## src/rtl/da_shift_accumulator_if.sv

```systemverilog
// Bundle of the start/sample request, coefficient-ROM port and result signals
// of the distributed-arithmetic shift-accumulate engine.
interface da_shift_accumulator_if #(
    parameter int IN_W  = 8,
    parameter int ROM_W = 15,
    parameter int ACC_W = 24
);
    logic                    start;
    logic signed [IN_W-1:0]  x0, x1, x2, x3;
    logic [3:0]              rom_addr;
    logic signed [ROM_W-1:0] rom_q0, rom_q1, rom_q2, rom_q3;
    logic                    busy;
    logic                    done;
    logic signed [ACC_W-1:0] y0, y1, y2, y3;

    // Requester side: issues samples, supplies ROM words, consumes results.
    modport master (
        output start, x0, x1, x2, x3, rom_q0, rom_q1, rom_q2, rom_q3,
        input  rom_addr, busy, done, y0, y1, y2, y3
    );

    // Engine side.
    modport slave (
        input  start, x0, x1, x2, x3, rom_q0, rom_q1, rom_q2, rom_q3,
        output rom_addr, busy, done, y0, y1, y2, y3
    );
endinterface

```

## src/rtl/da_shift_accumulator.sv

```systemverilog
// Distributed-arithmetic shift-accumulate engine. Four latched samples are
// scanned MSB first; each cycle the bit slice addresses the coefficient ROM
// and the four ROM words are folded into four signed accumulators. The sign
// bit slice is subtracted, all later slices are added after a doubling.
module da_shift_accumulator #(
    parameter int IN_W  = 8,
    parameter int ROM_W = 15,
    parameter int ACC_W = 24
) (
    input logic                  clk,
    input logic                  rst,
    da_shift_accumulator_if.slave bus
);
    localparam int CNT_W = (IN_W > 1) ? $clog2(IN_W) : 1;
    localparam logic [CNT_W-1:0] CNT_LAST = CNT_W'(IN_W - 1);

    typedef enum logic {IDLE, RUN} state_t;

    state_t                  state, state_next;
    logic [IN_W-1:0]         sr       [4];
    logic signed [ROM_W-1:0] rom_q    [4];
    logic signed [ACC_W-1:0] rom_ext  [4];
    logic signed [ACC_W-1:0] acc      [4];
    logic signed [ACC_W-1:0] acc_next [4];
    logic signed [ACC_W-1:0] y        [4];
    logic [CNT_W-1:0]        cnt;
    logic                    done_q;
    logic                    load;
    logic                    first;
    logic                    last;

    assign rom_q[0] = bus.rom_q0;
    assign rom_q[1] = bus.rom_q1;
    assign rom_q[2] = bus.rom_q2;
    assign rom_q[3] = bus.rom_q3;

    assign bus.rom_addr = {sr[3][IN_W-1], sr[2][IN_W-1], sr[1][IN_W-1], sr[0][IN_W-1]};
    assign bus.busy     = (state == RUN);
    assign bus.done     = done_q;
    assign bus.y0       = y[0];
    assign bus.y1       = y[1];
    assign bus.y2       = y[2];
    assign bus.y3       = y[3];

    assign load  = (state == IDLE) && bus.start;
    assign first = (state == RUN) && (cnt == CNT_LAST);
    assign last  = (state == RUN) && (cnt == '0);

    // State register.
    // NOTE: clocked state uses non-blocking assignments so every register
    // samples pre-edge values, independent of statement order.
    always_ff @(posedge clk) begin
        if (rst) state <= IDLE;
        else     state <= state_next;
    end

    // Next-state logic: accept start only in IDLE, leave RUN after bit 0.
    // NOTE: the default assignment first guarantees no latch is inferred
    // on paths the case statement does not cover.
    always_comb begin
        state_next = state;
        case (state)
            IDLE:    if (bus.start) state_next = RUN;
            RUN:     if (cnt == '0) state_next = IDLE;
            default: state_next = IDLE;
        endcase
    end

    // Accumulator update: negate the sign-bit slice, double-and-add the rest.
    always_comb begin
        for (int k = 0; k < 4; k++) begin
            rom_ext[k]  = {{(ACC_W-ROM_W){rom_q[k][ROM_W-1]}}, rom_q[k]};
            acc_next[k] = first ? -rom_ext[k] : ((acc[k] <<< 1) + rom_ext[k]);
        end
    end

    // Datapath: sample latch and shift, accumulation, result capture, done pulse.
    // NOTE: the small register arrays here are reset explicitly because an
    // aborted run must leave results and scan state cleared.
    always_ff @(posedge clk) begin
        if (rst) begin
            for (int k = 0; k < 4; k++) begin
                sr[k]  <= '0;
                acc[k] <= '0;
                y[k]   <= '0;
            end
            cnt    <= '0;
            done_q <= 1'b0;
        end else begin
            done_q <= last;
            if (load) begin
                sr[0] <= bus.x0;
                sr[1] <= bus.x1;
                sr[2] <= bus.x2;
                sr[3] <= bus.x3;
                for (int k = 0; k < 4; k++) acc[k] <= '0;
                cnt <= CNT_LAST;
            end else if (state == RUN) begin
                for (int k = 0; k < 4; k++) begin
                    sr[k]  <= sr[k] << 1;
                    acc[k] <= acc_next[k];
                end
                cnt <= cnt - 1'b1;
                if (last) begin
                    for (int k = 0; k < 4; k++) y[k] <= acc_next[k];
                end
            end
        end
    end
endmodule

```

## src/flat_wrapper.sv

```systemverilog
// flat-port wrapper written by rule: the top's interface ports become plain ports
module da_shift_accumulator_flat 
#(
    parameter int IN_W  = 8,
    parameter int ROM_W = 15,
    parameter int ACC_W = 24
)
  (clk, rst, bus_start, bus_x0, bus_x1, bus_x2, bus_x3, bus_rom_q0, bus_rom_q1, bus_rom_q2, bus_rom_q3, bus_rom_addr, bus_busy, bus_done, bus_y0, bus_y1, bus_y2, bus_y3);
  da_shift_accumulator_if #(.IN_W(IN_W), .ROM_W(ROM_W), .ACC_W(ACC_W)) bus_i ();
  input logic clk;
  input logic rst;
  input wire logic [$bits(bus_i.start)-1:0] bus_start;
  input wire logic [$bits(bus_i.x0)-1:0] bus_x0;
  input wire logic [$bits(bus_i.x1)-1:0] bus_x1;
  input wire logic [$bits(bus_i.x2)-1:0] bus_x2;
  input wire logic [$bits(bus_i.x3)-1:0] bus_x3;
  input wire logic [$bits(bus_i.rom_q0)-1:0] bus_rom_q0;
  input wire logic [$bits(bus_i.rom_q1)-1:0] bus_rom_q1;
  input wire logic [$bits(bus_i.rom_q2)-1:0] bus_rom_q2;
  input wire logic [$bits(bus_i.rom_q3)-1:0] bus_rom_q3;
  output wire logic [$bits(bus_i.rom_addr)-1:0] bus_rom_addr;
  output wire logic [$bits(bus_i.busy)-1:0] bus_busy;
  output wire logic [$bits(bus_i.done)-1:0] bus_done;
  output wire logic [$bits(bus_i.y0)-1:0] bus_y0;
  output wire logic [$bits(bus_i.y1)-1:0] bus_y1;
  output wire logic [$bits(bus_i.y2)-1:0] bus_y2;
  output wire logic [$bits(bus_i.y3)-1:0] bus_y3;
  assign bus_i.start = bus_start;
  assign bus_i.x0 = bus_x0;
  assign bus_i.x1 = bus_x1;
  assign bus_i.x2 = bus_x2;
  assign bus_i.x3 = bus_x3;
  assign bus_i.rom_q0 = bus_rom_q0;
  assign bus_i.rom_q1 = bus_rom_q1;
  assign bus_i.rom_q2 = bus_rom_q2;
  assign bus_i.rom_q3 = bus_rom_q3;
  assign bus_rom_addr = bus_i.rom_addr;
  assign bus_busy = bus_i.busy;
  assign bus_done = bus_i.done;
  assign bus_y0 = bus_i.y0;
  assign bus_y1 = bus_i.y1;
  assign bus_y2 = bus_i.y2;
  assign bus_y3 = bus_i.y3;
  da_shift_accumulator #(.IN_W(IN_W), .ROM_W(ROM_W), .ACC_W(ACC_W)) u_core (.clk(clk), .rst(rst), .bus(bus_i));
endmodule
```

## config.mk

```make
export PLATFORM = asap7
export DESIGN_NAME = da_shift_accumulator_flat
export DESIGN_NICKNAME = d
export VERILOG_FILES = /design/src/rtl/da_shift_accumulator_if.sv /design/src/rtl/da_shift_accumulator.sv /design/src/flat_wrapper.sv
export SDC_FILE = /design/constraint.sdc
export NUM_CORES = 1
export LEC_CHECK = 0
export BUFFER_PORTS_ARGS = -buffer_cell BUFx2_ASAP7_75t_R
export CAP_MARGIN = 0
export CORE_MARGIN = 1
export CORE_UTILIZATION = 60
export CORNER = BC
export CTS_CLUSTER_DIAMETER = 20
export CTS_CLUSTER_SIZE = 8
export DETAILED_ROUTE_END_ITERATION = 16
export GPL_ROUTABILITY_DRIVEN = 0
export PLACE_DENSITY = 0.85
export SYNTH_ARGS = -nofsm -noshare
export SYNTH_HDL_FRONTEND = slang
export SYNTH_SLANG_ARGS = --single-unit
```

## constraint.sdc

```tcl
# times in ps, capacitances in fF
create_clock -name clk -period 403 [get_ports clk]
set_input_delay 80.6 -clock clk [delete_from_list [all_inputs] [get_ports clk]]
set_output_delay 80.6 -clock clk [all_outputs]
set_load 1 [all_outputs]
```

# == Yosys cells after proc, flatten, opt, wreduce, memory -nomap -nowiden ==
# Memories as Yosys holds them, arrays and structs flattened.
# Cells that the tools add are included.
# classes
eq_ne,1
bitwise,21
muxes,43
reduce_logical,5
n_addsub,9
# ops
operator,n
two-way mux 24 bit,16
adder 24 x 15 -> 24 bit,4
negator 15 -> 24 bit,4
two-way mux 8 bit,8
bitwise OR 1 bit,20
two-way mux 1 bit,16
two-way mux 3 bit,2
"== test 3 bit, second input constant",1
logical AND 1 bit,3
logical NOT 3 bit,1
"subtractor 3 x 1 -> 3 bit, second input constant",1
case mux 1 bit (2 select lines),1
nonzero test 2 bit,1
inverter 1 bit,1
# totals
inputBits,95
ram_bits,224
out_inout_bits,102
ff_bits,5
memories,3
elab_cells,85
# memory_table
name,words,word_bits,rd,rd_ports_with_merged_regs,write_ports,line,source
u_core.acc,4,24,4,0,4,da_shift_accumulator.sv:23,logic signed [ACC_W-1:0] acc [4];
u_core.y,4,24,4,0,4,da_shift_accumulator.sv:25,logic signed [ACC_W-1:0] y [4];
u_core.sr,4,8,4,0,4,da_shift_accumulator.sv:20,logic [IN_W-1:0] sr [4];

# == Depth between registers and ports, before layout ==
# Gate-level depths: netlist of run 1.
# depth
ltp_word,8
depth_mapped,12
depth_no_buf,12

# == Worst setup path after synthesis of run 1 ==
# OpenSTA, ideal clock, no wires.
# synth_path
path_kind,in2reg
from,input bus_rom_q3[2]
to,memory u_core.acc[3][13]
setup_time_ps,15.4
n_path_buf,0
arrival_ps,310.6
required_ps,387.6
slack_ps,77.0
path_stages,9
path_cell_list,OR3x2 > OR4x2 > OR2x6 > OR5x1 > OR3x2 > AO21x1 > OR3x1 > XOR2x2 > AO32x1
# synth_lines
item,line,source
from (decl),flat_wrapper.sv:20,input wire logic [$bits(bus_i.rom_q3)-1:0] bus_rom_q3;
to (decl),da_shift_accumulator.sv:23,

# == Worst setup path after layout of run 1 ==
# layout_path
from,"register u_core.state, in the netlist u_core.bus.busy"
to,output bus_busy
# layout_lines
item,line,source
from (decl),da_shift_accumulator.sv:19,"state_t state, state_next;"
from (signal assigned),da_shift_accumulator.sv:54,else state <= state_next;
to (decl),flat_wrapper.sv:22,output wire logic [$bits(bus_i.busy)-1:0] bus_busy;
# No word-level cell between the ends.

==> flow_summary_export.csv, run 1 <==
group,metric,value,unit
status,status,"completed",
cts,cts_buffers,34,
global_routing,grt_max_degree,86,
power_and_ir_drop,vdd_drop_max,3530,uV
worst_hold_path,hold_class,"input pin to flip-flop",
worst_setup_path,ff2ff_path_depth,7,
routing,drtAntennaViolNets,0,
yosys,synth_cells,1974,
routing,wl_m3,2730,um
floorplanning,die_area,490,sq um
floorplanning,num_rows,74,
yosys,synth_cell_types,46,
routing,finalWirelength,5640,um
timing,fmax,3.03,GHz
cts,cts_setup_buffers,0,
cts,hold_buffers,0,
yosys,synth_simple_gate_area_frac,0.211,
routing,wl_per_cell,2.53,um
worst_setup_path,crit_path_end_kind,"output port",
routing,route.detailed.drc,0,
finish,nFillCells,2010,
timing,fin_crit,330,ps
cts,clkLatencyLatePin,73,ps
yosys,syn_avg_cell_area,0.123,sq um
yosys,yosysWarnings,1,
cts,clock-sinks,225,
timing,finalSetupTns,0,ps
finish,fin_util,0.645,
global_routing,overflow,0,
finish,syn_to_final_growth,6.43,%
routing,vias,19200,
yosys,synth_comb_area_leader,"compound AO/OA/AOI/OAI gates",
global_routing,grt_first_pass_wirelength,8790,um
yosys,synth_compound_area_frac,0.304,
timing,rsz0062_at_grt,"false",
yosys,syn-cell-area,243,sq um
routing,vias_per_cell,8.64,
cts,clockBufferDepth,3,
yosys,async_flop_share,0,
routing,drt_first_pass_iters,4,
global_routing,grt.total_usage,0.137,
timing,worst_pin_slew,141,ps
worst_hold_path,whs_path_depth,2,
run,cap_violations,0,
timing,slew_viol_final,0,
finish,antenna_cells,0,
worst_setup_path,worst-path-max-fanout,85,
worst_setup_path,startpoint_type,"flip-flop",
yosys,synth_xor_xnor_area_share,0.107,
cts,htree_num_levels,2,
finish,layout-drive-gt1-share,0.367,
power_and_ir_drop,p_leak,173,nW
routing,wl_m4,758,um
place,io_buffers,196,
worst_setup_path,cp.required,322,ps
yosys,ys_seq_elements,225,
finish,nNetsFinal,2175,
place,dp_hpwl,4090,um
timing,finalCritPeriodShare,0.818,
cts,cts_resized,0,
worst_setup_path,path_class,"flip-flop to output port",
cts,clk_pin_slew_worst_paths,11,ps
power_and_ir_drop,power.density,9980,nW/um^2
floorplanning,io_pins,197,
timing,fin_skew,4.78,ps
timing,hold_viol_final,0,
yosys,synth-adder-area-share,0.0131,
yosys,synthFlopType,"DFFHQNx1",
routing,drt_iter0_drc,524,
yosys,synthesis.nets,2073,
worst_setup_path,crit_arrival,249,ps
floorplanning,dieWidth,22.1,um
cts,cts_tree,"done",
routing,m2Wirelength,1950,um
floorplanning,chipHeight,22.1,um
cts,cts-root-buf,"BUFx4",
timing,setup_viol,0,
floorplanning,initial_core_util,0.606,
floorplanning,core,401,sq um
yosys,ys_seq_area_frac,0.270,
global_routing,grt_pass1_vias,17600,
timing,relSlewSlack,0.560,
synthesized netlist by cell type, types with 2 or more instances:
| master | n | area (sq um) |
|---|---|---|
| XOR2x2 | 26 | 4.17 |
| XNOR2x2 | 136 | 21.8 |
| OA21x2 | 66 | 6.74 |
| AND4x1 | 33 | 3.37 |
| AND3x1 | 94 | 8.22 |
| OR4x1 | 24 | 2.45 |
| OR4x2 | 3 | 0.350 |
| AO32x1 | 142 | 16.6 |
| FAx1 | 4 | 0.816 |
| INVx1 | 250 | 10.9 |
| AOI211x1 | 38 | 6.65 |
| OR3x2 | 3 | 0.306 |
| OA31x2 | 11 | 2.41 |
| AOI22x1 | 7 | 1.02 |
| BUFx6f | 6 | 0.875 |
| AO221x1 | 30 | 4.37 |
| OA221x2 | 2 | 0.467 |
| AO22x1 | 22 | 2.89 |
| BUFx2 | 150 | 10.9 |
| AO31x2 | 7 | 1.63 |
| AND2x2 | 101 | 8.84 |
| DFFHQNx1 | 225 | 65.6 |
| NAND3x1 | 4 | 0.642 |
| OAI22x1 | 19 | 2.77 |
| AO21x1 | 115 | 10.1 |
| NOR3x1 | 16 | 2.57 |
| OA222x2 | 2 | 0.350 |
| OR5x1 | 22 | 2.57 |
| NAND2x1 | 87 | 7.61 |
| OA211x2 | 70 | 8.16 |
| OAI21x1 | 37 | 4.32 |
| OA22x2 | 6 | 0.875 |
| AOI21x1 | 23 | 2.68 |
| MAJx2 | 18 | 2.36 |
| AND5x1 | 5 | 0.583 |
| OR2x2 | 33 | 2.89 |
| NOR2x1 | 65 | 5.69 |
| OR3x1 | 58 | 5.07 |
| AO211x2 | 7 | 1.63 |
metrics by stage:
stage / cell area, sq um / hold WS [ps] / instances / total power, mW / worst slack, ps
finish: 259 / 28.5 / 2227 / 2.58 / 73.4
global route: 259 / 23.8 / 2227 / 2.66 / 78.8
floorplan: 243 / 34.4 / 1974 / 1.78 / 77.0
global placement: 253 / 35.5 / 2188 / 1.89 / 50.8
detailed placement: 253 / 35.6 / 2188 / 1.90 / 47.9
CTS: 259 / 25.4 / 2227 / 2.59 / 88.5
state kept, by name (all words and copies together) (netlist names):
register / count
u_core.bus.done: 1
u_core.sr: 32
u_core.bus.busy: 1
u_core.acc: 92
u_core.y: 96
u_core.cnt: 3
routing by layer:
metal	part of all wire	vias to the layer above	GRT usage
M3	0.48	1533	0.278
M4	0.13	202	0.0416
M1	-	7258	-
M7	0	-	0
M5	0.035	2	0.0354
M2	0.35	10200	0.310
M6	0	0	0
cell type report:
type / instances / area [sq um] / share of cell area
clock buffers: 38 / 6.18 / 0.0239
flip-flops and latches: 225 / 65.6 / 0.253
well taps: 148 / 4.32 / 0.0167
repair buffers: 224 / 17.0 / 0.0655
clock inverters: 1 / 0.102 / 0.000394
multi-input cells: 1341 / 155 / 0.598
inverters: 250 / 10.9 / 0.0423
cell families (layout without fill, tap and decap cells):
family | after synthesis | in the layout
flops | 225 | 225
buf+inv | 408 | 513
compound gates | 606 | 606
simple gates | 550 | 550
fa+ha+maj | 22 | 22
xor+xnor | 163 | 163
cells in the final DEF, fill, tap and decap left out, drive strengths merged, types with 33 or more instances in the layout:
| cell | netlist | routed |
|---|---|---|
| AND4 | 33 | 33 |
| AND2 | 101 | 101 |
| BUF | 158 | 262 |
| NAND2 | 87 | 87 |
| NOR2 | 65 | 65 |
| OR2 | 34 | 34 |
| INV | 250 | 251 |
| AO21 | 115 | 115 |
| OA21 | 66 | 66 |
| OA211 | 70 | 70 |
| AOI211 | 38 | 38 |
| OAI21 | 37 | 37 |
| XNOR2 | 137 | 137 |
| AO32 | 142 | 142 |
| DFFHQN | 225 | 225 |
| OR3 | 62 | 62 |
| AND3 | 94 | 94 |
critical path, cell delays in order, from the launching register on:
cell,delay (ps)
DFFHQNx1,64
INVx2,12
BUFx6f,35
BUFx2,34
worst paths after layout:
path,start,endpoint,slack (ps)
worst min-delay path,bus_x0[0],u_core.sr[0][0]$_SDFFE_PP0P_,28
worst min register to register,u_core.y[0][60]$_SDFFCE_PN0P_,u_core.y[0][60]$_SDFFCE_PN0P_,36
worst max-delay path,u_core.bus.busy$_SDFF_PP0_,bus_busy,73
worst max register to register,u_core.bus.busy$_SDFF_PP0_,u_core.acc[0][13]$_SDFFCE_PN0P_,99
power by group:
| part | switching, mW | total (mW) | internal (mW) |
|---|---|---|---|
| Combinational | 0.423 | 0.874 | 0.450 |
| Sequential | 0.0680 | 1.01 | 0.944 |
| Clock | 0.308 | 0.699 | 0.391 |
Note: power is estimated with default switching activity, not from simulation.
==> inputs of run 2 (changes only) <==
--- a/config.mk
+++ b/config.mk
@@ -8,13 +8,13 @@
 export BUFFER_PORTS_ARGS = -buffer_cell BUFx2_ASAP7_75t_R
 export CAP_MARGIN = 0
 export CORE_MARGIN = 1
-export CORE_UTILIZATION = 60
+export CORE_UTILIZATION = 55
 export CORNER = BC
 export CTS_CLUSTER_DIAMETER = 20
 export CTS_CLUSTER_SIZE = 8
 export DETAILED_ROUTE_END_ITERATION = 16
 export GPL_ROUTABILITY_DRIVEN = 0
-export PLACE_DENSITY = 0.85
+export PLACE_DENSITY = 0.82
 export SYNTH_ARGS = -nofsm -noshare
 export SYNTH_HDL_FRONTEND = slang
 export SYNTH_SLANG_ARGS = --single-unit
==> constraint.sdc (replaced) <==
# times in ps, capacitances in fF
create_clock -name clk -period 290 [get_ports clk]
set_input_delay 58 -clock clk [delete_from_list [all_inputs] [get_ports clk]]
set_output_delay 58 -clock clk [all_outputs]
set_load 1 [all_outputs]
==> flow_summary_export.csv, run 2 (synthesis results as in run 1) <==
group,metric,value,unit
status,status,"completed",
worst_setup_path,worstReg2RegEnd,"u_core.y[0][43]$_SDFFCE_PN0P_",
timing,worst_pin_slew,124,ps
power_and_ir_drop,clkPwrFrac,0.265,
cts,cts-root-buf,"BUFx4",
power_and_ir_drop,power.density,13500,nW/um^2
worst_setup_path,path_class,"flip-flop to flip-flop",
floorplanning,num_rows,77,
run,cap_violations,0,
floorplanning,chipHeight,23.0,um
power_and_ir_drop,pwr-share-comb,0.353,
routing,drtAntennaViolNets,0,
worst_hold_path,worst_hold_path.endpoint,"u_core.sr[2][0]$_SDFFCE_PN0P_",
place,dp_hpwl,4300,um
cts,clockBufferDepth,3,
routing,finalWirelength,5810,um
finish,nNetsFinal,2303,
cts,clock-sinks,225,
timing,fmax,3.48,GHz
routing,drt_iter0_drc,471,
global_routing,grt_first_pass_wirelength,9050,um
floorplanning,die_area,531,sq um
power_and_ir_drop,swShare,0.307,
cts,cts_tree,"done",
timing,fin_crit,288,ps
finish,design_area,271,sq um
floorplanning,core,437,sq um
finish,fin_util,0.621,
timing,fin_skew,4.54,ps
worst_setup_path,startpoint_type,"flip-flop",
place,place_area,264,sq um
worst_setup_path,cp_slowest_stage_delay,39,ps
worst_hold_path,whs_path_depth,2,
routing,drt_first_pass_iters,4,
power_and_ir_drop,internal_power,2.53,mW
timing,finalCritPeriodShare,0.992,
worst_setup_path,crit_arrival,350,ps
power_and_ir_drop,p_leak,187,nW
worst_setup_path,r2r_slack,2,ps
worst_setup_path,cp.depth,12,
power_and_ir_drop,seq_power_share,0.381,
global_routing,overflow,0,
floorplanning,initial_core_util,0.557,
finish,largest_register_ffs,96,
worst_setup_path,timing.rr.start,"u_core.acc[1][0]$_SDFFCE_PN0P_",
floorplanning,io_pins,197,
timing,setup_viol,0,
worst_setup_path,crit_family,"compound AO/OA/AOI/OAI gates",
cts,hold_buffers,0,
timing,relSlewSlack,0.613,
finish,top_register,"u_core.y",
global_routing,grt_max_degree,86,
finish,layout-drive-gt1-share,0.406,
finish,antenna_cells,0,
finish,reg.largest.list,"u_core.y x96, u_core.acc x92, u_core.sr x32",
cts,htree_num_levels,2,
timing,hold_viol_final,0,
worst_hold_path,hold_class,"input pin to flip-flop",
routing,wl_per_cell,2.46,um
global_routing,grt.total_usage,0.129,
timing,timing.final.ws_setup,2.27,ps
worst_hold_path,hp-start,"bus_x2[0]",
finish,nFillCells,2221,
timing,rsz0062_at_grt,"true",
finish,syn_to_final_growth,11.5,%
worst_setup_path,worst-path-max-fanout,4,
floorplanning,dieWidth,23.0,um
routing,vias_per_cell,8.38,
global_routing,grt_pass1_vias,18000,
place,io_buffers,196,
power_and_ir_drop,vdd_drop_max,6380,uV
timing,slew_viol_final,0,
routing,vias,19800,
place,pre_cts_ws,-20.4,ps
worst_setup_path,slowest_stage,"DFFHQNx1",
worst_setup_path,worstPathCellList,"INVx1 > AND2x2 > FAx1 > INVx1 > MAJx2 > MAJx2 > AO21x1 > AO21x2 > AO221x1 > OR4x1 > XNOR2x2 > AO32x1",
worst_setup_path,crit_path_end_kind,"flip-flop",
cts,clkLatencyLatePin,72,ps
worst_setup_path,crit_buf_inv,2,
power_and_ir_drop,switchingPower,1.12,mW
routing,route.detailed.drc,0,
cts,clk_pin_slew_worst_paths,11,ps
worst_setup_path,ff2ff_path_depth,12,
worst_setup_path,cp.required,353,ps
finish,final_cell_mix,"INVx1, DFFHQNx1, BUFx2",
cts,cts_buffers,34,
finish,layout_commonest_cell,"INVx1",
[run 2: changes by cell type in the layout (fill, tap and decap cells not counted), sizes merged]
cell and change:
BUF +128
[run 2: power by group through the flow]
stage               clock, mW  combinational [mW]  sequential [mW]
finish                  0.968                1.29             1.39
global route             1.02                1.34             1.40
CTS                     0.977                1.28             1.39
detailed placement          0                1.28             1.42
global placement            0                1.26             1.42
floorplan                   0                1.08             1.40
[run 2: final cells by class]
cell class / count / area (sq um) / area share
multi-input cells: 1341 / 155 / 0.571
inverters: 250 / 11.0 / 0.0404
well taps: 154 / 4.49 / 0.0166
clock inverters: 1 / 0.102 / 0.000376
flip-flops and latches: 225 / 65.6 / 0.242
repair buffers: 352 / 29.0 / 0.107
clock buffers: 38 / 6.18 / 0.0228
[run 2: timing repair]
item	4_1_cts	5_1_grt
setup buffers	0	7
setup endpoints to repair	0	10
gates resized for setup	0	6
[run 2: layer usage]
metal,global-route usage,wire length (um)
M3,0.265,2820
M4,0.0342,751
M5,0.0329,209
M6,0,0
M2,0.294,2020
M7,0,0
[run 2: per-stage QoR]
stage	power, mW	hold WS, ps	instances	TNS [ps]
6_report	3.65	6.53	2361	0
5_1_grt	3.76	1.57	2361	-29.2
4_1_cts	3.65	3.07	2354	0
3_5_place_dp	2.70	35.9	2315	-727
3_3_place_gp	2.69	35.5	2315	-585
2_1_floorplan	2.48	34.4	1974	-28.7
[run 2: worst max path at each step]
stage | start | end | slack, ps
6_report | u_core.acc[1][0]$_SDFFCE_PN0P_ | u_core.y[0][43]$_SDFFCE_PN0P_ | 2
2_1_floorplan | bus_rom_q3[0] | u_core.acc[3][13]$_SDFFCE_PN0P_ | -5
3_5_place_dp | bus_rom_q1[2] | u_core.acc[1][14]$_SDFFCE_PN0P_ | -20
5_1_grt | u_core.acc[1][0]$_SDFFCE_PN0P_ | u_core.y[0][43]$_SDFFCE_PN0P_ | -7
3_3_place_gp | bus_rom_q1[1] | u_core.acc[1][11]$_SDFFCE_PN0P_ | -18
4_1_cts | u_core.acc[2][0]$_SDFFE_PP0P_ | u_core.y[0][63]$_SDFFCE_PN0P_ | 2
==> inputs of run 3 (changes only) <==
--- a/config.mk
+++ b/config.mk
@@ -6,15 +6,14 @@
 export NUM_CORES = 1
 export LEC_CHECK = 0
 export BUFFER_PORTS_ARGS = -buffer_cell BUFx2_ASAP7_75t_R
-export CAP_MARGIN = 0
 export CORE_MARGIN = 1
-export CORE_UTILIZATION = 55
+export CORE_UTILIZATION = 40
 export CORNER = BC
 export CTS_CLUSTER_DIAMETER = 20
 export CTS_CLUSTER_SIZE = 8
 export DETAILED_ROUTE_END_ITERATION = 16
 export GPL_ROUTABILITY_DRIVEN = 0
-export PLACE_DENSITY = 0.82
+export PLACE_DENSITY = 0.64
 export SYNTH_ARGS = -nofsm -noshare
 export SYNTH_HDL_FRONTEND = slang
 export SYNTH_SLANG_ARGS = --single-unit
==> flow_summary_export.csv, run 3 (synthesis results as in run 1) <==
group,metric,value,unit
worst_setup_path,ff2ff_path_depth,12,
worst_setup_path,crit_path_end_kind,"flip-flop",
finish,antenna_cells,0,
cts,clk_pin_slew_worst_paths,8,ps
timing,rsz0062_at_grt,"true",
floorplanning,initial_core_util,0.402,
cts,cts_buffers,34,
worst_hold_path,hp-start,"bus_x3[0]",
timing,relSlewSlack,0.624,
routing,m2Wirelength,2450,um
worst_hold_path,hold_class,"input pin to flip-flop",
floorplanning,dieWidth,26.7,um
routing,drtAntennaViolNets,0,
routing,finalWirelength,6370,um
cts,clockBufferDepth,3,
routing,wl_m4,667,um
routing,wl_m3,3080,um
worst_hold_path,worst_hold_path.endpoint,"u_core.sr[3][0]$_SDFFE_PP0P_",
worst_setup_path,r2r_slack,2,ps
finish,final_cell_mix,"INVx1, DFFHQNx1, BUFx2",
finish,nNetsFinal,2306,
worst_setup_path,startpoint_type,"flip-flop",
worst_setup_path,worstReg2RegEnd,"u_core.y[0][43]$_SDFFCE_PN0P_",
global_routing,overflow,0,
timing,fin_crit,288,ps
power_and_ir_drop,p_leak,193,nW
worst_setup_path,worst-path-max-fanout,4,
floorplanning,chipHeight,26.7,um
global_routing,grt_pass1_vias,18000,
routing,vias_per_cell,8.29,
worst_setup_path,crit_arrival,344,ps
worst_hold_path,whs_path_depth,2,
routing,drt_iter0_drc,474,
routing,drt_first_pass_iters,4,
cts,clkLatencyLatePin,68,ps
finish,nFillCells,2977,
floorplanning,num_rows,91,
routing,route.detailed.drc,0,
finish,top_register,"u_core.y",
finish,final_cells,2392,
finish,fin_util,0.458,
power_and_ir_drop,vdd_drop_max,5670,uV
cts,cts_tree,"done",
worst_setup_path,slowest_stage,"DFFHQNx1",
worst_setup_path,path_class,"flip-flop to flip-flop",
cts,hold_buffers,0,
finish,layout_commonest_cell,"INVx1",
power_and_ir_drop,power.density,15600,nW/um^2
timing,fmax,3.48,GHz
place,io_buffers,196,
power_and_ir_drop,total_power,4.33,mW
timing,hold_viol_final,0,
finish,reg.largest.list,"u_core.y x96, u_core.acc x92, u_core.sr x32",
cts,cts-root-buf,"BUFx8",
global_routing,grt.total_usage,0.105,
cts,clock-sinks,225,
timing,hold_ws,10.9,ps
status,status,"completed",
routing,wl_per_cell,2.66,um
worst_setup_path,timing.rr.start,"u_core.acc[1][0]$_SDFFCE_PN0P_",
routing,vias,19800,
finish,largest_register_ffs,96,
cts,htree_num_levels,2,
floorplanning,core,605,sq um
place,numPlacedInstances,2347,
timing,fin_skew,6.11,ps
worst_setup_path,worstPathCellList,"INVx1 > AND2x2 > FAx1 > INVx1 > MAJx2 > MAJx2 > AO21x1 > AO21x2 > AO221x1 > OR4x1 > XNOR2x2 > AO32x1",
floorplanning,io_pins,197,
finish,layout-drive-gt1-share,0.405,
place,dp_hpwl,4690,um
timing,setup_viol,0,
worst_setup_path,cp_slowest_stage_delay,38,ps
worst_setup_path,cp.required,346,ps
run,cap_violations,0,
floorplanning,die_area,711,sq um
finish,syn_to_final_growth,14.0,%
timing,worst_pin_slew,120,ps
timing,slew_viol_final,0,
global_routing,grt_max_degree,57,
global_routing,grt_first_pass_wirelength,9580,um
timing,finalCritPeriodShare,0.992,
[run 3: power breakdown]
part | internal [mW] | switching (mW)
Sequential | 1.32 | 0.0831
Combinational | 0.676 | 0.620
Clock | 1.08 | 0.556
Total | 3.08 | 1.26
[run 3: critical path: cells and delay by family, from the launching register on]
| kind | cells | cell delay (ps) |
|---|---|---|
| compound gates | 4 | 80 |
| fa+ha+maj | 3 | 62 |
| simple gates | 2 | 51 |
| flops | 1 | 38 |
| xor+xnor | 1 | 23 |
| buf+inv | 2 | 22 |
[run 3: timing repair]
action,in CTS,in global routing
endpoints found under the setup margin,1,9
pin swaps,0,15
gates resized for setup,1,1
setup buffers,0,6
[run 3: worst max-delay path by stage]
stage / endpoint / slack (ps) / from / cells past startpoint
floorplan: u_core.acc[3][13]$_SDFFCE_PN0P_ / -5 / bus_rom_q3[0] / 9
detailed placement: u_core.y[0][43]$_SDFFCE_PN0P_ / -23 / bus_rom_q1[1] / 12
CTS: u_core.y[0][43]$_SDFFCE_PN0P_ / 0.8 / u_core.acc[1][0]$_SDFFCE_PN0P_ / 12
finish: u_core.y[0][43]$_SDFFCE_PN0P_ / 2 / u_core.acc[1][0]$_SDFFCE_PN0P_ / 12
global route: u_core.y[0][43]$_SDFFCE_PN0P_ / -6 / u_core.acc[1][0]$_SDFFCE_PN0P_ / 12
global placement: u_core.y[0][43]$_SDFFCE_PN0P_ / -21 / bus_rom_q1[1] / 12
[run 3: area by class of cell]
class                   count  area [sq um]  area share
flip-flops and latches    225          65.6       0.237
repair buffers            355          29.2       0.105
inverters                 250          10.9      0.0395
well taps                 182          5.31      0.0191
clock inverters             1         0.102    0.000368
multi-input cells        1341           155       0.559
clock buffers              38          11.2      0.0404
[run 3: through the flow]
step                setup WS (ps)  instance area (sq um)  TNS, ps
floorplan                   -5.28                    243    -28.7
global placement            -21.0                    265     -827
detailed placement          -23.2                    265     -996
CTS                         0.805                    277        0
global route                -6.13                    277    -23.3
finish                       2.36                    277        0
[run 3: per-layer routing]
layer	vias up	track usage	part of all wire
M7	-	0	0
M6	0	0	0
M5	2	0.0224	0.027
M4	174	0.0309	0.10
M3	1218	0.214	0.48
M2	10900	0.244	0.38
M1	7519	-	-
